### src/rtl/mux_scan_sel.sv
// Channel selector: routes one slice of in_bus to a registered output, either
// by manual index or by timed round-robin scan with hold.
module mux_scan_sel #(
  parameter  int CHANNELS = 4,
  parameter  int WIDTH    = 1,
  parameter  int DWELL    = 8,
  localparam int SELW     = (CHANNELS > 1) ? $clog2(CHANNELS) : 1
) (
  input  logic                      clk,
  input  logic                      rst,
  input  logic                      en,
  input  logic                      mode,
  input  logic                      hold,
  input  logic [SELW-1:0]           sel,
  input  logic [CHANNELS*WIDTH-1:0] in_bus,
  output logic [WIDTH-1:0]          out,
  output logic                      out_valid,
  output logic [SELW-1:0]           cur_ch,
  output logic                      ch_step,
  output logic                      sel_err
);

  localparam int DCW = $clog2(DWELL + 1);
  localparam logic [DCW-1:0]  DW_LAST = DCW'(DWELL - 1);
  localparam logic [SELW-1:0] CH_LAST = SELW'(CHANNELS - 1);
  localparam logic [SELW:0]   CH_MAX  = (SELW + 1)'(CHANNELS - 1);

  typedef enum logic [1:0] {IDLE, MANUAL, SCAN} state_t;

  state_t            state_q, state_d;
  logic [WIDTH-1:0]  out_q, out_d;
  logic              out_valid_q, out_valid_d;
  logic [SELW-1:0]   cur_ch_q, cur_ch_d;
  logic              ch_step_q, ch_step_d;
  logic              sel_err_q, sel_err_d;
  logic [DCW-1:0]    dwell_cnt_q, dwell_cnt_d;

  logic [WIDTH-1:0]  sel_data, cur_data;
  logic              sel_oor;

  always_comb begin
    sel_data = '0;
    cur_data = '0;
    for (int unsigned k = 0; k < CHANNELS; k++) begin
      if (sel == SELW'(k))      sel_data = in_bus[k*WIDTH +: WIDTH];
      if (cur_ch_q == SELW'(k)) cur_data = in_bus[k*WIDTH +: WIDTH];
    end
    sel_oor = ({1'b0, sel} > CH_MAX);
  end

  // Next state comes from en/mode; the actions below follow the current state.
  always_comb begin
    state_d     = !en ? IDLE : (mode ? SCAN : MANUAL);
    out_d       = out_q;
    out_valid_d = out_valid_q;
    cur_ch_d    = cur_ch_q;
    ch_step_d   = 1'b0;
    sel_err_d   = 1'b0;
    dwell_cnt_d = dwell_cnt_q;
    case (state_q)
      IDLE: begin
        out_d       = '0;
        out_valid_d = 1'b0;
        dwell_cnt_d = '0;
      end
      MANUAL: begin
        // Clearing here gives every SCAN entry a full dwell on the kept channel.
        dwell_cnt_d = '0;
        if (sel_oor) begin
          out_d       = '0;
          out_valid_d = 1'b0;
          sel_err_d   = 1'b1;
        end else begin
          cur_ch_d    = sel;
          out_d       = sel_data;
          out_valid_d = 1'b1;
          ch_step_d   = (sel != cur_ch_q);
        end
      end
      SCAN: begin
        out_d       = cur_data;
        out_valid_d = 1'b1;
        if (!hold) begin
          if (dwell_cnt_q == DW_LAST) begin
            dwell_cnt_d = '0;
            cur_ch_d    = (cur_ch_q == CH_LAST) ? '0 : cur_ch_q + SELW'(1);
            ch_step_d   = 1'b1;
          end else begin
            dwell_cnt_d = dwell_cnt_q + DCW'(1);
          end
        end
      end
      default: begin
        out_d       = '0;
        out_valid_d = 1'b0;
        dwell_cnt_d = '0;
      end
    endcase
  end

  always_ff @(posedge clk or posedge rst) begin
    if (rst) begin
      state_q     <= IDLE;
      out_q       <= '0;
      out_valid_q <= 1'b0;
      cur_ch_q    <= '0;
      ch_step_q   <= 1'b0;
      sel_err_q   <= 1'b0;
      dwell_cnt_q <= '0;
    end else begin
      state_q     <= state_d;
      out_q       <= out_d;
      out_valid_q <= out_valid_d;
      cur_ch_q    <= cur_ch_d;
      ch_step_q   <= ch_step_d;
      sel_err_q   <= sel_err_d;
      dwell_cnt_q <= dwell_cnt_d;
    end
  end

  assign out       = out_q;
  assign out_valid = out_valid_q;
  assign cur_ch    = cur_ch_q;
  assign ch_step   = ch_step_q;
  assign sel_err   = sel_err_q;

endmodule

### config.mk
export PLATFORM = ihp-sg13g2
export DESIGN_NAME = mux_scan_sel
export DESIGN_NICKNAME = d
export VERILOG_FILES = /design/src/rtl/mux_scan_sel.sv
export SDC_FILE = /design/constraint.sdc
export NUM_CORES = 1
export LEC_CHECK = 0
export BUFFER_PORTS_ARGS = -buffer_cell sg13g2_buf_2
export CAP_MARGIN = 20
export CORE_MARGIN = 20
export CORE_UTILIZATION = 25
export CTS_CLUSTER_SIZE = 8
export DETAILED_ROUTE_END_ITERATION = 7
export PLACE_DENSITY = 0.52
export RECOVER_POWER = 25
export SYNTH_ARGS = -nofsm -noshare
export SYNTH_HDL_FRONTEND = slang
export SYNTH_SLANG_ARGS = --single-unit
export TNS_END_PERCENT = 50
### constraint.sdc
create_clock -name clk -period 0.85 [get_ports clk]
set_input_delay 0.0425 -clock clk [delete_from_list [all_inputs] [get_ports clk]]
set_output_delay 0.0425 -clock clk [all_outputs]
set_load 0.05 [all_outputs]
==> results of run 1 <==
[path summary, 6_finish.rpt]
kind | from | end | slack, ns | cells after the start
max | dwell_cnt_q[1]$_DFFE_PP0P_ | cur_ch[0]$_DFFE_PP0P_ | 0.05 | 5
min | en | state_q[0]$_DFF_PP0_ | 0.02 | 2
max reg2reg | dwell_cnt_q[1]$_DFFE_PP0P_ | cur_ch[0]$_DFFE_PP0P_ | 0.05 | 5
min reg2reg | dwell_cnt_q[3]$_DFFE_PP0P_ | dwell_cnt_q[3]$_DFFE_PP0P_ | 0.31 | 2
max in group asynchronous | rst | dwell_cnt_q[3]$_DFFE_PP0P_ | 0.39 | 3
min in group asynchronous | rst | state_q[0]$_DFF_PP0_ | 0.13 | 2
[routing by layer]
metal   up-vias  GRT usage  wire length [um]  share of wire
Metal1      229          -                 -              -
Metal5        -          0                 0              0
Metal2      162    0.06161               946           0.52
Metal4        0          0                 0              0
Metal3        0    0.04377               885           0.48
[through the flow]
| stage | TNS [ns] | hold slack, ns | power (W) | worst slack, ns |
|---|---|---|---|---|
| floorplan | 0 | 0.09528 | 0.0008883 | 0.03577 |
| global placement | 0 | 0.1607 | 0.0009458 | 0.05662 |
| detailed placement | 0 | 0.1651 | 0.0009508 | 0.02707 |
| CTS | 0 | 0.01103 | 0.001136 | 0.008386 |
| global route | -0.02784 | 0.005385 | 0.001164 | -0.02423 |
| finish | 0 | 0.02303 | 0.001121 | 0.05422 |
[cells in the mapped netlist]
| library cell | instances | share of area |
|---|---|---|
| sg13g2_buf_1 | 1 | 0.0073 |
| sg13g2_dfrbpq_1 | 11 | 0.54 |
| sg13g2_mux4_1 | 2 | 0.076 |
| sg13g2_inv_1 | 5 | 0.027 |
| sg13g2_nor3_1 | 3 | 0.027 |
| sg13g2_nor2b_1 | 6 | 0.054 |
| sg13g2_and2_1 | 1 | 0.0091 |
| sg13g2_nand3b_1 | 1 | 0.013 |
| sg13g2_a22oi_1 | 2 | 0.022 |
| sg13g2_a21oi_1 | 1 | 0.0091 |
| sg13g2_mux2_1 | 1 | 0.018 |
| sg13g2_o21ai_1 | 1 | 0.0091 |
| sg13g2_nor4_2 | 2 | 0.044 |
| sg13g2_nand2b_1 | 3 | 0.027 |
| sg13g2_tielo | 1 | 0.0073 |
| sg13g2_xnor2_1 | 3 | 0.044 |
| sg13g2_or2_1 | 1 | 0.0091 |
| sg13g2_nor2_1 | 4 | 0.029 |
| sg13g2_xor2_1 | 2 | 0.029 |
[power by group]
group | switching (W) | internal, W
combinational | 0.0000993 | 0.0000811
clock | 0.000107 | 0.0000741
sequential | 0.0000239 | 0.000734
total | 0.000231 | 0.000890
[worst register-to-register path, delay by kind of cell, from the launching register on]
| family | cells | stage delay [ns] |
|---|---|---|
| AO/OA/AOI/OAI | 1 | 0.09 |
| buffers and inverters | 1 | 0.09 |
| flip-flops | 1 | 0.21 |
| AND/OR/NAND/NOR | 3 | 0.29 |
[layout make-up]
type                            instances  area share
Clock inverter                          1    0.004412
Inverter                                5     0.02206
Sequential cell                        11      0.4412
Timing Repair Buffer                   22      0.1647
Clock buffer                            3     0.02206
Multi-Input combinational cell         33      0.3397
Tie cell                                1    0.005882
[flip-flops by register name, summed over array words and instances (netlist names)]
name	flops
state_q	2
out_valid	1
out	1
dwell_cnt_q	4
cur_ch	2
ch_step	1
[repair_timing]
action | in CTS | in global routing
setup endpoints to repair | 0 | 3
setup buffers | 0 | 2
resized for setup | 0 | 2
hold endpoints to repair | 1 | 0
hold buffers | 1 | 0
[logic make-up (layout without fill, tap and decap cells)]
logic type,after synthesis,after routing,synth area share
and+or+nand+nor,21,21,0.2124
DFF,11,11,0.5391
buffers and inverters,6,31,0.03449
xor gates and xnor gates,5,5,0.07260
AOI/OAI and AO/OA,4,4,0.03985
muxes,3,3,0.09438
other,1,1,0.007260
==> tab_implementation.tex, run 1 <==
\begin{tabular}{lr}
\hline
Metric & Value \\
\hline
\multicolumn{2}{l}{\textbf{STA}} \\
\quad Count of final max-slew check failures & 0 \\
\quad Unrepaired setup endpoints after global routing & yes \\
\quad Worst Max-Slew Pin Slew & roughly 0.25 ns \\
\quad Share of the cycle needed by the critical path after routing & 0.9362 \\
\quad Worst slew margin relative to its limit & 0.9017 \\
\quad Peak Freq & 1257 MHz \\
\quad Clock Skew & between 0.005 and 0.006 ns \\
\quad Max-fanout violation count & 0 \\
\quad Shortest clock period the worst path allows after layout & 0.7958 ns \\
\quad Count of endpoints failing setup in the final report & 0 \\
\quad Final number of hold-violating endpoints & 0 \\
\multicolumn{2}{l}{\textbf{Final layout}} \\
\quad Utilization after layout & 0.3244 \\
\quad Commonest cells after routing, fill and taps aside & 18 x sg13g2\_buf\_2, 8 x sg13g2\_dfrbpq\_1, 6 x sg13g2\_inv\_1, 6 x sg13g2\_nor2b\_1, 5 x sg13g2\_buf\_1 \\
\quad Layout cell share with drive strength beyond 1 & 0.3158 \\
\quad Area of combinational cells with multiple inputs & approximately 420 um\^{}2 \\
\quad Filler-free cell count of the finished design & 76 \\
\quad Number of filler cells placed in the layout & 269 \\
\quad Most common cell after layout, fill and taps aside & sg13g2\_buf\_2 \\
\quad Area overhead of the layout relative to synthesis & 23.41\% \\
\quad Final layout net count & 88 \\
\quad Antenna Diode Count & 0 \\
\quad Sequential cell area & approximately 540 um\^{}2 \\
\quad Final instance area & 0.001234 mm\^{}2 \\
\multicolumn{2}{l}{\textbf{Placed design}} \\
\quad Buffers on Ports & 15 \\
\quad Count of placed standard cells including taps & 69 \\
\quad Detailed placer's ending HPWL & around 1500 um \\
\quad Dpl cell area & 0.001161 mm\^{}2 \\
\quad Final GP Congestion & between 0.5 and 0.6 \\
\multicolumn{2}{l}{\textbf{Detailed routing}} \\
\quad Average detailed-routed wire length per instance & 24.09 um \\
\quad \# DRC & 0 \\
\quad Count of nets left with antenna violations after detail routing & 0 \\
\quad First-pass detailed-route iteration total & 2 \\
\quad Total via count after detailed routing & 391 \\
\quad Number of design-rule violations left by the first detailed-router iteration & 12 \\
\quad Total Wirelength & 1831 um \\
\quad DR vias/cell & 5.145 \\
\multicolumn{2}{l}{\textbf{Setup path}} \\
\quad CP delay by family, top & simple AND/OR/NAND/NOR gates \\
\quad Data arrival time at the worst-slack endpoint & 0.85 ns \\
\quad Worst setup SP type & register \\
\quad Cells traversed along the worst timing path & nand3b\_1 > buf\_4 > nor4\_2 > a22oi\_1 > nor2b\_1 \\
\quad Critical Path End Type & register \\
\quad Largest fanout on the critical path & 3 \\
\quad Number of buffers and inverters on the critical path & 1 \\
\quad Maximum single-stage delay on the critical path & 0.21 ns \\
\quad Crit path required time & 0.90 ns \\
\quad Standard cell with the maximum stage delay on the critical path & sg13g2\_dfrbpq\_2 \\
\quad Crit path kind & register to register \\
\multicolumn{2}{l}{\textbf{Global route}} \\
\quad Antenna violations before repair & 0 \\
\quad Number of global-route vias before repair & about 440 \\
\quad Total Routing Usage GR & 0.02579 \\
\quad Total grt overflow & 0 \\
\quad Pin count of the biggest net entering global routing & 9 \\
\quad First-pass GRT wire length & 2901 um \\
\multicolumn{2}{l}{\textbf{Clock tree}} \\
\quad Clock latency of the later-clocked register in the worst-skew pair & 0.17 ns \\
\quad Count of clock tree sinks & 11 \\
\quad Clock buffers created by TritonCTS & 3 \\
\quad Clock slew seen by the registers of the worst setup and hold paths & 0.07 ns \\
\quad H-Tree Depth & 1 \\
\quad TritonCTS clock tree & built \\
\quad Deepest clock path buffer count & 2 \\
\quad Clock Root Buffer & sg13g2\_buf\_2 \\
\multicolumn{2}{l}{\textbf{Floorplanning}} \\
\quad Number of top-level pins & 17 \\
\quad Width of the chip & 103.2 um \\
\quad Effective utilization at floorplan & 0.2629 \\
\quad Height of the die & 103.2 um \\
\quad Core Box Area & 0.003803 mm\^{}2 \\
\quad DIE AREA & 0.01066 mm\^{}2 \\
\quad Number of tapcells & 0 \\
\quad Number of cell rows & 16 \\
\multicolumn{2}{l}{\textbf{Yosys}} \\
\quad Post-synthesis area per instance & just under 20 um\^{}2 \\
\quad Post-synth design cell area & 999.7 um\^{}2 \\
\quad Syn. warnings & 1 \\
\quad Post-synthesis instance total & 51 \\
\quad Distinct cells, synth & 19 \\
\quad Seq/Total Area, Yosys & 0.5391 \\
\quad Number of flip-flops and latches in the synthesized netlist & 11 \\
\quad Syn nets & 62 \\
\multicolumn{2}{l}{\textbf{Power}} \\
\quad Pwr per Cell Area & about 910 mW/mm\^{}2 \\
\quad Largest vdd supply drop & 0.002120 V \\
\quad Static Leak & 162.2 nW \\
\multicolumn{2}{l}{\textbf{Min path}} \\
\quad Worst min-delay path category & input pin to register \\
\multicolumn{2}{l}{\textbf{Run}} \\
\quad Number of max-cap violations & 0 \\
\multicolumn{2}{l}{\textbf{Status}} \\
\quad Outcome & completed \\
\hline
\end{tabular}
Note: power is estimated with default switching activity, not from simulation.
==> inputs of run 2 (changes only) <==
--- a/config.mk
+++ b/config.mk
@@ -7,11 +7,11 @@
 export LEC_CHECK = 0
 export BUFFER_PORTS_ARGS = -buffer_cell sg13g2_buf_2
 export CAP_MARGIN = 20
-export CORE_MARGIN = 20
-export CORE_UTILIZATION = 25
+export CORE_AREA = 20 20 83 86
 export CTS_CLUSTER_SIZE = 8
 export DETAILED_ROUTE_END_ITERATION = 7
-export PLACE_DENSITY = 0.52
+export DIE_AREA = 0 0 103 106
+export GPL_TIMING_DRIVEN = 1
 export RECOVER_POWER = 25
 export SYNTH_ARGS = -nofsm -noshare
 export SYNTH_HDL_FRONTEND = slang
==> tab_implementation.tex, run 2 (synthesis gave the netlist of run 1 again) <==
\begin{tabular}{lr}
\hline
Metric & Value \\
\hline
\multicolumn{2}{l}{\textbf{Setup path}} \\
\quad Cells traversed along the worst timing path & nand3b\_1 > nor4\_2 > a22oi\_1 > nor2b\_1 \\
\quad Critical Path End Type & register \\
\quad R2r startpoint & dwell\_cnt\_q[0]\$\_DFFE\_PP0P\_ \\
\quad Largest fanout on the critical path & 3 (unchanged) \\
\quad Data arrival time at the worst-slack endpoint & 0.88 ns (+0.03 ns) \\
\quad Crit path required time & 0.91 ns (about the same) \\
\quad Endpoint of the most critical register-to-register path & cur\_ch[0]\$\_DFFE\_PP0P\_ \\
\quad Worst setup SP type & register \\
\quad CP delay by family, top & simple AND/OR/NAND/NOR gates \\
\quad Crit. Startpoint & dwell\_cnt\_q[0]\$\_DFFE\_PP0P\_ \\
\quad Standard cell with the maximum stage delay on the critical path & sg13g2\_dfrbpq\_2 \\
\quad Number of cells on the worst reg-to-reg path & 4 (-1) \\
\quad Setup slack, reg-to-reg & 0.03 ns (-0.02 ns) \\
\quad Crit path kind & register to register \\
\quad Maximum single-stage delay on the critical path & 0.21 ns (about the same) \\
\quad Worst setup path endpoint & cur\_ch[0]\$\_DFFE\_PP0P\_ \\
\quad CP Depth & 4 (-1) \\
\quad Number of buffers and inverters on the critical path & 0 (-1) \\
\multicolumn{2}{l}{\textbf{Detailed routing}} \\
\quad Number of design-rule violations left by the first detailed-router iteration & 17 (+5) \\
\quad Total via count after detailed routing & 389 (-0.51\%) \\
\quad First-pass detailed-route iteration total & 2 (unchanged) \\
\quad Average detailed-routed wire length per instance & 22.32 um (-7.4\%) \\
\quad \# DRC & 0 (unchanged) \\
\quad Total Wirelength & 1674 um (-8.6\%) \\
\quad DR vias/cell & 5.187 (+0.82\%) \\
\quad Count of nets left with antenna violations after detail routing & 0 (unchanged) \\
\multicolumn{2}{l}{\textbf{Floorplanning}} \\
\quad Number of top-level pins & 17 (unchanged) \\
\quad Core Box Area & 0.003774 mm\^{}2 (-0.76\%) \\
\quad Width of the chip & 103 um (-0.23\%) \\
\quad Number of tapcells & 0 (unchanged) \\
\quad Height of the die & 106 um (+2.7\%) \\
\quad Number of cell rows & 16 (unchanged) \\
\quad Effective utilization at floorplan & 0.2649 (+0.002022) \\
\quad DIE AREA & 0.01092 mm\^{}2 (+2.4\%) \\
\multicolumn{2}{l}{\textbf{Clock tree}} \\
\quad Count of clock tree sinks & 11 (unchanged) \\
\quad Number of post-CTS setup repair buffers & 0 (unchanged) \\
\quad TritonCTS clock tree & built \\
\quad H-Tree Depth & 1 (unchanged) \\
\quad Clock slew seen by the registers of the worst setup and hold paths & 0.07 ns (about the same) \\
\quad Clock buffers created by TritonCTS & 3 (unchanged) \\
\quad Clock latency of the later-clocked register in the worst-skew pair & 0.17 ns (about the same) \\
\quad Clock Root Buffer & sg13g2\_buf\_2 \\
\quad Deepest clock path buffer count & 2 (unchanged) \\
\multicolumn{2}{l}{\textbf{STA}} \\
\quad Worst slew margin relative to its limit & 0.9106 (+0.008893) \\
\quad Share of the cycle needed by the critical path after routing & 0.9630 (+0.02677) \\
\quad Unrepaired setup endpoints after global routing & yes \\
\quad Peak Freq & 1222 MHz (-2.8\%) \\
\quad Final number of hold-violating endpoints & 0 (unchanged) \\
\quad Max-fanout violation count & 0 (unchanged) \\
\quad Clock Skew & 0.008098 ns (+0.002333 ns) \\
\quad Count of final max-slew check failures & 0 (unchanged) \\
\quad Count of endpoints failing setup in the final report & 0 (unchanged) \\
\quad Shortest clock period the worst path allows after layout & 0.8185 ns (+0.02275 ns) \\
\quad Worst Max-Slew Pin Slew & 0.2243 ns (-0.02230 ns) \\
\multicolumn{2}{l}{\textbf{Final layout}} \\
\quad Commonest cells after routing, fill and taps aside & 18 x sg13g2\_buf\_2, 8 x sg13g2\_dfrbpq\_1, 6 x sg13g2\_inv\_1, 6 x sg13g2\_nor2b\_1, 5 x sg13g2\_buf\_1 \\
\quad Antenna Diode Count & 0 (unchanged) \\
\quad Layout cell share with drive strength beyond 1 & 0.3067 (-0.009123) \\
\quad Utilization after layout & 0.3231 (-0.001350) \\
\quad Area overhead of the layout relative to synthesis & 21.96\% \\
\quad Number of filler cells placed in the layout & 252 (-6.3\%) \\
\quad Final layout net count & 87 (-1.1\%) \\
\quad Register containing the most flip-flops in the final layout & dwell\_cnt\_q \\
\quad Largest register FFs & 4 (unchanged) \\
\quad Most common cell after layout, fill and taps aside & sg13g2\_buf\_2 \\
\multicolumn{2}{l}{\textbf{Global route}} \\
\quad Pin count of the biggest net entering global routing & 9 (unchanged) \\
\quad Antenna violations before repair & 0 (unchanged) \\
\quad Total Routing Usage GR & 0.02370 (-0.002090) \\
\quad First-pass GRT wire length & 2656 um (-8.4\%) \\
\quad Total grt overflow & 0 (unchanged) \\
\quad Number of global-route vias before repair & 437 (-1.1\%) \\
\multicolumn{2}{l}{\textbf{Placed design}} \\
\quad Final GP Congestion & 0.4971 (-7.0\%) \\
\quad Buffers on Ports & 15 (unchanged) \\
\quad Detailed placer's ending HPWL & 1351 um (-9.6\%) \\
\multicolumn{2}{l}{\textbf{Status}} \\
\quad Outcome & completed \\
\multicolumn{2}{l}{\textbf{Min path}} \\
\quad Worst min-delay path category & input pin to register \\
\multicolumn{2}{l}{\textbf{Power}} \\
\quad Static Leak & 164.7 nW (+1.5\%) \\
\quad Largest vdd supply drop & 0.003373 V (+59\%) \\
\quad Overall Power & 0.001118 W (-0.24\%) \\
\quad Pwr per Cell Area & 916.8 mW/mm\^{}2 (+0.94\%) \\
\multicolumn{2}{l}{\textbf{Run}} \\
\quad Number of max-cap violations & 0 (unchanged) \\
\hline
\end{tabular}
## run 2: changes by cell type in the layout (fill, tap and decap cells not counted), sizes merged
cell / change
buf: -1
## run 2: what timing repair did
| action | 4_1_cts | 5_1_grt |
|---|---|---|
| pin swaps | 1 | 1 |
| endpoints found under the hold margin | 1 | 0 |
| hold buffers | 1 | 0 |
| setup endpoints to repair | 1 | 2 |
| gates resized for setup | 0 | 2 |
## run 2: through the flow
step                      instances  setup TNS (ns)  setup WS (ns)  area [um^2]  hold WS, ns
after floorplan                  51               0        0.03577         1002      0.09528
final                            75               0        0.03146         1219      0.01820
after detailed placement         70               0      0.0008080         1168       0.1644
after global placement           70               0        0.03027         1168       0.1589
after global routing             75        -0.07577       -0.04920         1219     0.008577
after CTS                        75               0        0.01676         1217      0.01208
## run 2: layer usage
| layer | up-vias | track usage | wire length [um] |
|---|---|---|---|
| Metal1 | 227 | - | - |
| Metal2 | 162 | 0.05609 | 927 |
| Metal3 | 0 | 0.04082 | 747 |
| Metal4 | 0 | 0 | 0 |
| Metal5 | - | 0 | 0 |
## run 2: cell type report
class	instances	area, um^2	area share
tie cells	1	7.258	0.005952
clock inverters	1	5.443	0.004464
inverters	5	27.22	0.02232
multi-input cells	33	419.1	0.3437
repair buffers	21	188.7	0.1548
flip-flops and latches	11	544.3	0.4464
clock buffers	3	27.22	0.02232
## run 2: worst min path at each step
stage                     depth (start not counted)  from              endpoint
after global routing                              2    en  state_q[1]$_DFF_PP0_
after CTS                                         2    en  state_q[1]$_DFF_PP0_
final                                             2    en  state_q[1]$_DFF_PP0_
after floorplan                                   1  mode  state_q[0]$_DFF_PP0_
after detailed placement                          2  mode  state_q[0]$_DFF_PP0_
after global placement                            2  mode  state_q[0]$_DFF_PP0_
## run 2: power by group
| group | internal, W | switching [W] |
|---|---|---|
| Clock | 0.0000741 | 0.000108 |
| Sequential | 0.000734 | 0.0000230 |
| Combinational | 0.0000817 | 0.0000971 |
==> inputs of run 3 (changes only) <==
--- a/config.mk
+++ b/config.mk
@@ -8,7 +8,6 @@
 export BUFFER_PORTS_ARGS = -buffer_cell sg13g2_buf_2
 export CAP_MARGIN = 20
 export CORE_AREA = 20 20 83 86
-export CTS_CLUSTER_SIZE = 8
 export DETAILED_ROUTE_END_ITERATION = 7
 export DIE_AREA = 0 0 103 106
 export GPL_TIMING_DRIVEN = 1
==> constraint.sdc (replaced) <==
create_clock -name clk -period 1 [get_ports clk]
set_input_delay 0.05 -clock clk [delete_from_list [all_inputs] [get_ports clk]]
set_output_delay 0.05 -clock clk [all_outputs]
set_load 0.05 [all_outputs]
==> tab_implementation.tex, run 3 (synthesis gave the netlist of run 1 again) <==
\begin{tabular}{lr}
\hline
Metric & Value \\
\hline
\multicolumn{2}{l}{\textbf{Clock tree}} \\
\quad H-Tree Depth & 1 (unchanged) \\
\quad TritonCTS clock tree & built \\
\quad Count of clock tree sinks & 11 (unchanged) \\
\quad Number of post-CTS setup repair buffers & 0 (unchanged) \\
\quad Number of hold buffers added after CTS & 1 (unchanged) \\
\quad Deepest clock path buffer count & 2 (unchanged) \\
\quad Clock slew seen by the registers of the worst setup and hold paths & 0.07 ns (about the same) \\
\quad Clock buffers created by TritonCTS & 3 (unchanged) \\
\quad Clock latency of the later-clocked register in the worst-skew pair & 0.17 ns (about the same) \\
\quad Clock Root Buffer & sg13g2\_buf\_2 \\
\quad Resize count post-CTS & 0 (unchanged) \\
\multicolumn{2}{l}{\textbf{STA}} \\
\quad Worst slew margin relative to its limit & 0.9100 (about the same) \\
\quad Shortest clock period the worst path allows after layout & 0.8889 ns (+0.07041 ns) \\
\quad Final number of hold-violating endpoints & 0 (unchanged) \\
\quad Share of the cycle needed by the critical path after routing & 0.8889 (-0.07404) \\
\quad Hold slack final & 0.03665 ns (+0.01845 ns) \\
\quad Clock Skew & 0.005718 ns (-0.002380 ns) \\
\quad Final total negative setup slack & 0 ns (unchanged) \\
\quad Count of final max-slew check failures & 0 (unchanged) \\
\quad Worst Max-Slew Pin Slew & 0.2256 ns (+0.001319 ns) \\
\quad Worst Slack Setup Final & 0.1111 ns (+0.07959 ns) \\
\quad Count of endpoints failing setup in the final report & 0 (unchanged) \\
\quad Unrepaired setup endpoints after global routing & no \\
\quad Peak Freq & 1125 MHz (-7.9\%) \\
\quad Max-fanout violation count & 0 (unchanged) \\
\multicolumn{2}{l}{\textbf{Floorplanning}} \\
\quad Height of the die & 106 um (unchanged) \\
\quad DIE AREA & 0.01092 mm\^{}2 (unchanged) \\
\quad Number of top-level pins & 17 (unchanged) \\
\quad Core Box Area & 0.003774 mm\^{}2 (unchanged) \\
\quad Number of cell rows & 16 (unchanged) \\
\quad Effective utilization at floorplan & 0.2649 (unchanged) \\
\quad Width of the chip & 103 um (unchanged) \\
\quad Number of tapcells & 0 (unchanged) \\
\multicolumn{2}{l}{\textbf{Status}} \\
\quad Outcome & completed \\
\multicolumn{2}{l}{\textbf{Detailed routing}} \\
\quad Total via count after detailed routing & 397 (+2.1\%) \\
\quad First-pass detailed-route iteration total & 4 (+2) \\
\quad Total length of routed Metal4 wires & 5 um (+5 um) \\
\quad DR vias/cell & 5.514 (+6.3\%) \\
\quad Metal3 wire len & 723 um (-3.2\%) \\
\quad Total Wirelength & 1535 um (-8.3\%) \\
\quad Average detailed-routed wire length per instance & 21.32 um (-4.5\%) \\
\quad \# DRC & 0 (unchanged) \\
\quad Number of design-rule violations left by the first detailed-router iteration & 19 (+2) \\
\quad Count of nets left with antenna violations after detail routing & 0 (unchanged) \\
\quad Metal2 routed wirelength after detailed routing & 806 um (-13\%) \\
\multicolumn{2}{l}{\textbf{Final layout}} \\
\quad Final layout net count & 84 (-3.4\%) \\
\quad Number of filler cells placed in the layout & 256 (+1.6\%) \\
\quad Area of combinational cells with multiple inputs & 419.1 um\^{}2 (unchanged) \\
\quad Layout cell share with drive strength beyond 1 & 0.2778 (-0.02889) \\
\quad Sequential cell area & 538.9 um\^{}2 (-1.0\%) \\
\quad Most common cell after layout, fill and taps aside & sg13g2\_buf\_2 \\
\quad Largest register FFs & 4 (unchanged) \\
\quad Register containing the most flip-flops in the final layout & dwell\_cnt\_q \\
\quad Commonest cells after routing, fill and taps aside & 18 x sg13g2\_buf\_2, 11 x sg13g2\_dfrbpq\_1, 6 x sg13g2\_inv\_1, 6 x sg13g2\_nor2b\_1, 4 x sg13g2\_nor2\_1 \\
\quad Area overhead of the layout relative to synthesis & 19.24\% \\
\quad Antenna Diode Count & 0 (unchanged) \\
\multicolumn{2}{l}{\textbf{Global route}} \\
\quad First-pass GRT wire length & 2397 um (-9.8\%) \\
\quad Pin count of the biggest net entering global routing & 9 (unchanged) \\
\quad Total grt overflow & 0 (unchanged) \\
\quad Number of global-route vias before repair & 403 (-7.8\%) \\
\quad Antenna violations before repair & 0 (unchanged) \\
\quad Total Routing Usage GR & 0.02139 (-0.002312) \\
\multicolumn{2}{l}{\textbf{Setup path}} \\
\quad Setup slack, reg-to-reg & 0.11 ns (+0.08 ns) \\
\quad Largest fanout on the critical path & 4 (+1) \\
\quad Crit path kind & register to register \\
\quad Data arrival time at the worst-slack endpoint & 0.94 ns (+0.06 ns) \\
\quad Worst setup SP type & register \\
\quad Critical Path End Type & register \\
\quad Crit path required time & 1.05 ns (+0.14 ns) \\
\multicolumn{2}{l}{\textbf{Placed design}} \\
\quad Final GP Congestion & 0.4918 (-1.1\%) \\
\quad Pre-CTS worst setup slack & 0.1226 ns (+0.1218 ns) \\
\quad Buffers on Ports & 15 (unchanged) \\
\quad Detailed placer's ending HPWL & 1281 um (-5.1\%) \\
\multicolumn{2}{l}{\textbf{Run}} \\
\quad Number of max-cap violations & 0 (unchanged) \\
\multicolumn{2}{l}{\textbf{Power}} \\
\quad Largest vdd supply drop & 0.002695 V (-20\%) \\
\quad Pwr per Cell Area & 790.2 mW/mm\^{}2 (-14\%) \\
\quad Static Leak & 165.4 nW (+0.39\%) \\
\multicolumn{2}{l}{\textbf{Min path}} \\
\quad Worst min-delay path category & input pin to register \\
\hline
\end{tabular}
[run 3: cell types whose count changed in the layout (fill, tap and decap cells not counted), sizes merged]
cell  before  now
buf       23   20
[run 3: layout make-up]
type,count,area share
tie,1,0.006088
clock buffer,3,0.02283
clock inverter,1,0.004566
sequential,11,0.4521
timing repair buffer,18,0.1400
inverter,5,0.02283
multi-input combinational,33,0.3516
[run 3: report_power, final]
part	switching, W	internal, W
Combinational	0.0000789	0.0000682
Sequential	0.0000212	0.000622
Clock	0.0000888	0.0000629
[run 3: final timing paths]
check | startpoint | end | depth (start not counted)
max | dwell_cnt_q[1]$_DFFE_PP0P_ | cur_ch[1]$_DFFE_PP0P_ | 4
min | en | state_q[1]$_DFF_PP0_ | 2
max reg2reg | dwell_cnt_q[1]$_DFFE_PP0P_ | cur_ch[1]$_DFFE_PP0P_ | 4
min reg2reg | dwell_cnt_q[3]$_DFFE_PP0P_ | dwell_cnt_q[3]$_DFFE_PP0P_ | 2
max in group asynchronous | rst | out$_DFF_PP0_ | 3
min in group asynchronous | rst | state_q[0]$_DFF_PP0_ | 2
[run 3: through the flow]
step	total power [W]	util	cells	area, um^2
5_1_grt	0.0009773	0.3159	72	1192
6_report	0.0009420	0.3159	72	1192
3_3_place_gp	0.0007993	0.3029	67	1143
2_1_floorplan	0.0007535	-	51	999.7
3_5_place_dp	0.0007999	0.3029	67	1143
4_1_cts	0.0009536	0.3159	72	1192
[run 3: worst max-delay path, cell delays in order, from the launching register on]
cell	delay, ns
sg13g2_dfrbpq_1	0.21
sg13g2_nand3b_1	0.20
sg13g2_nor4_2	0.17
sg13g2_xnor2_1	0.12
sg13g2_a21oi_1	0.07
[run 3: layer usage]
| metal | vias up | track usage | part of all wire |
|---|---|---|---|
| Metal5 | - | 0 | 0 |
| Metal4 | 0 | 0 | 0.0033 |
| Metal3 | 4 | 0.03522 | 0.47 |
| Metal2 | 169 | 0.05287 | 0.53 |
| Metal1 | 224 | - | - |
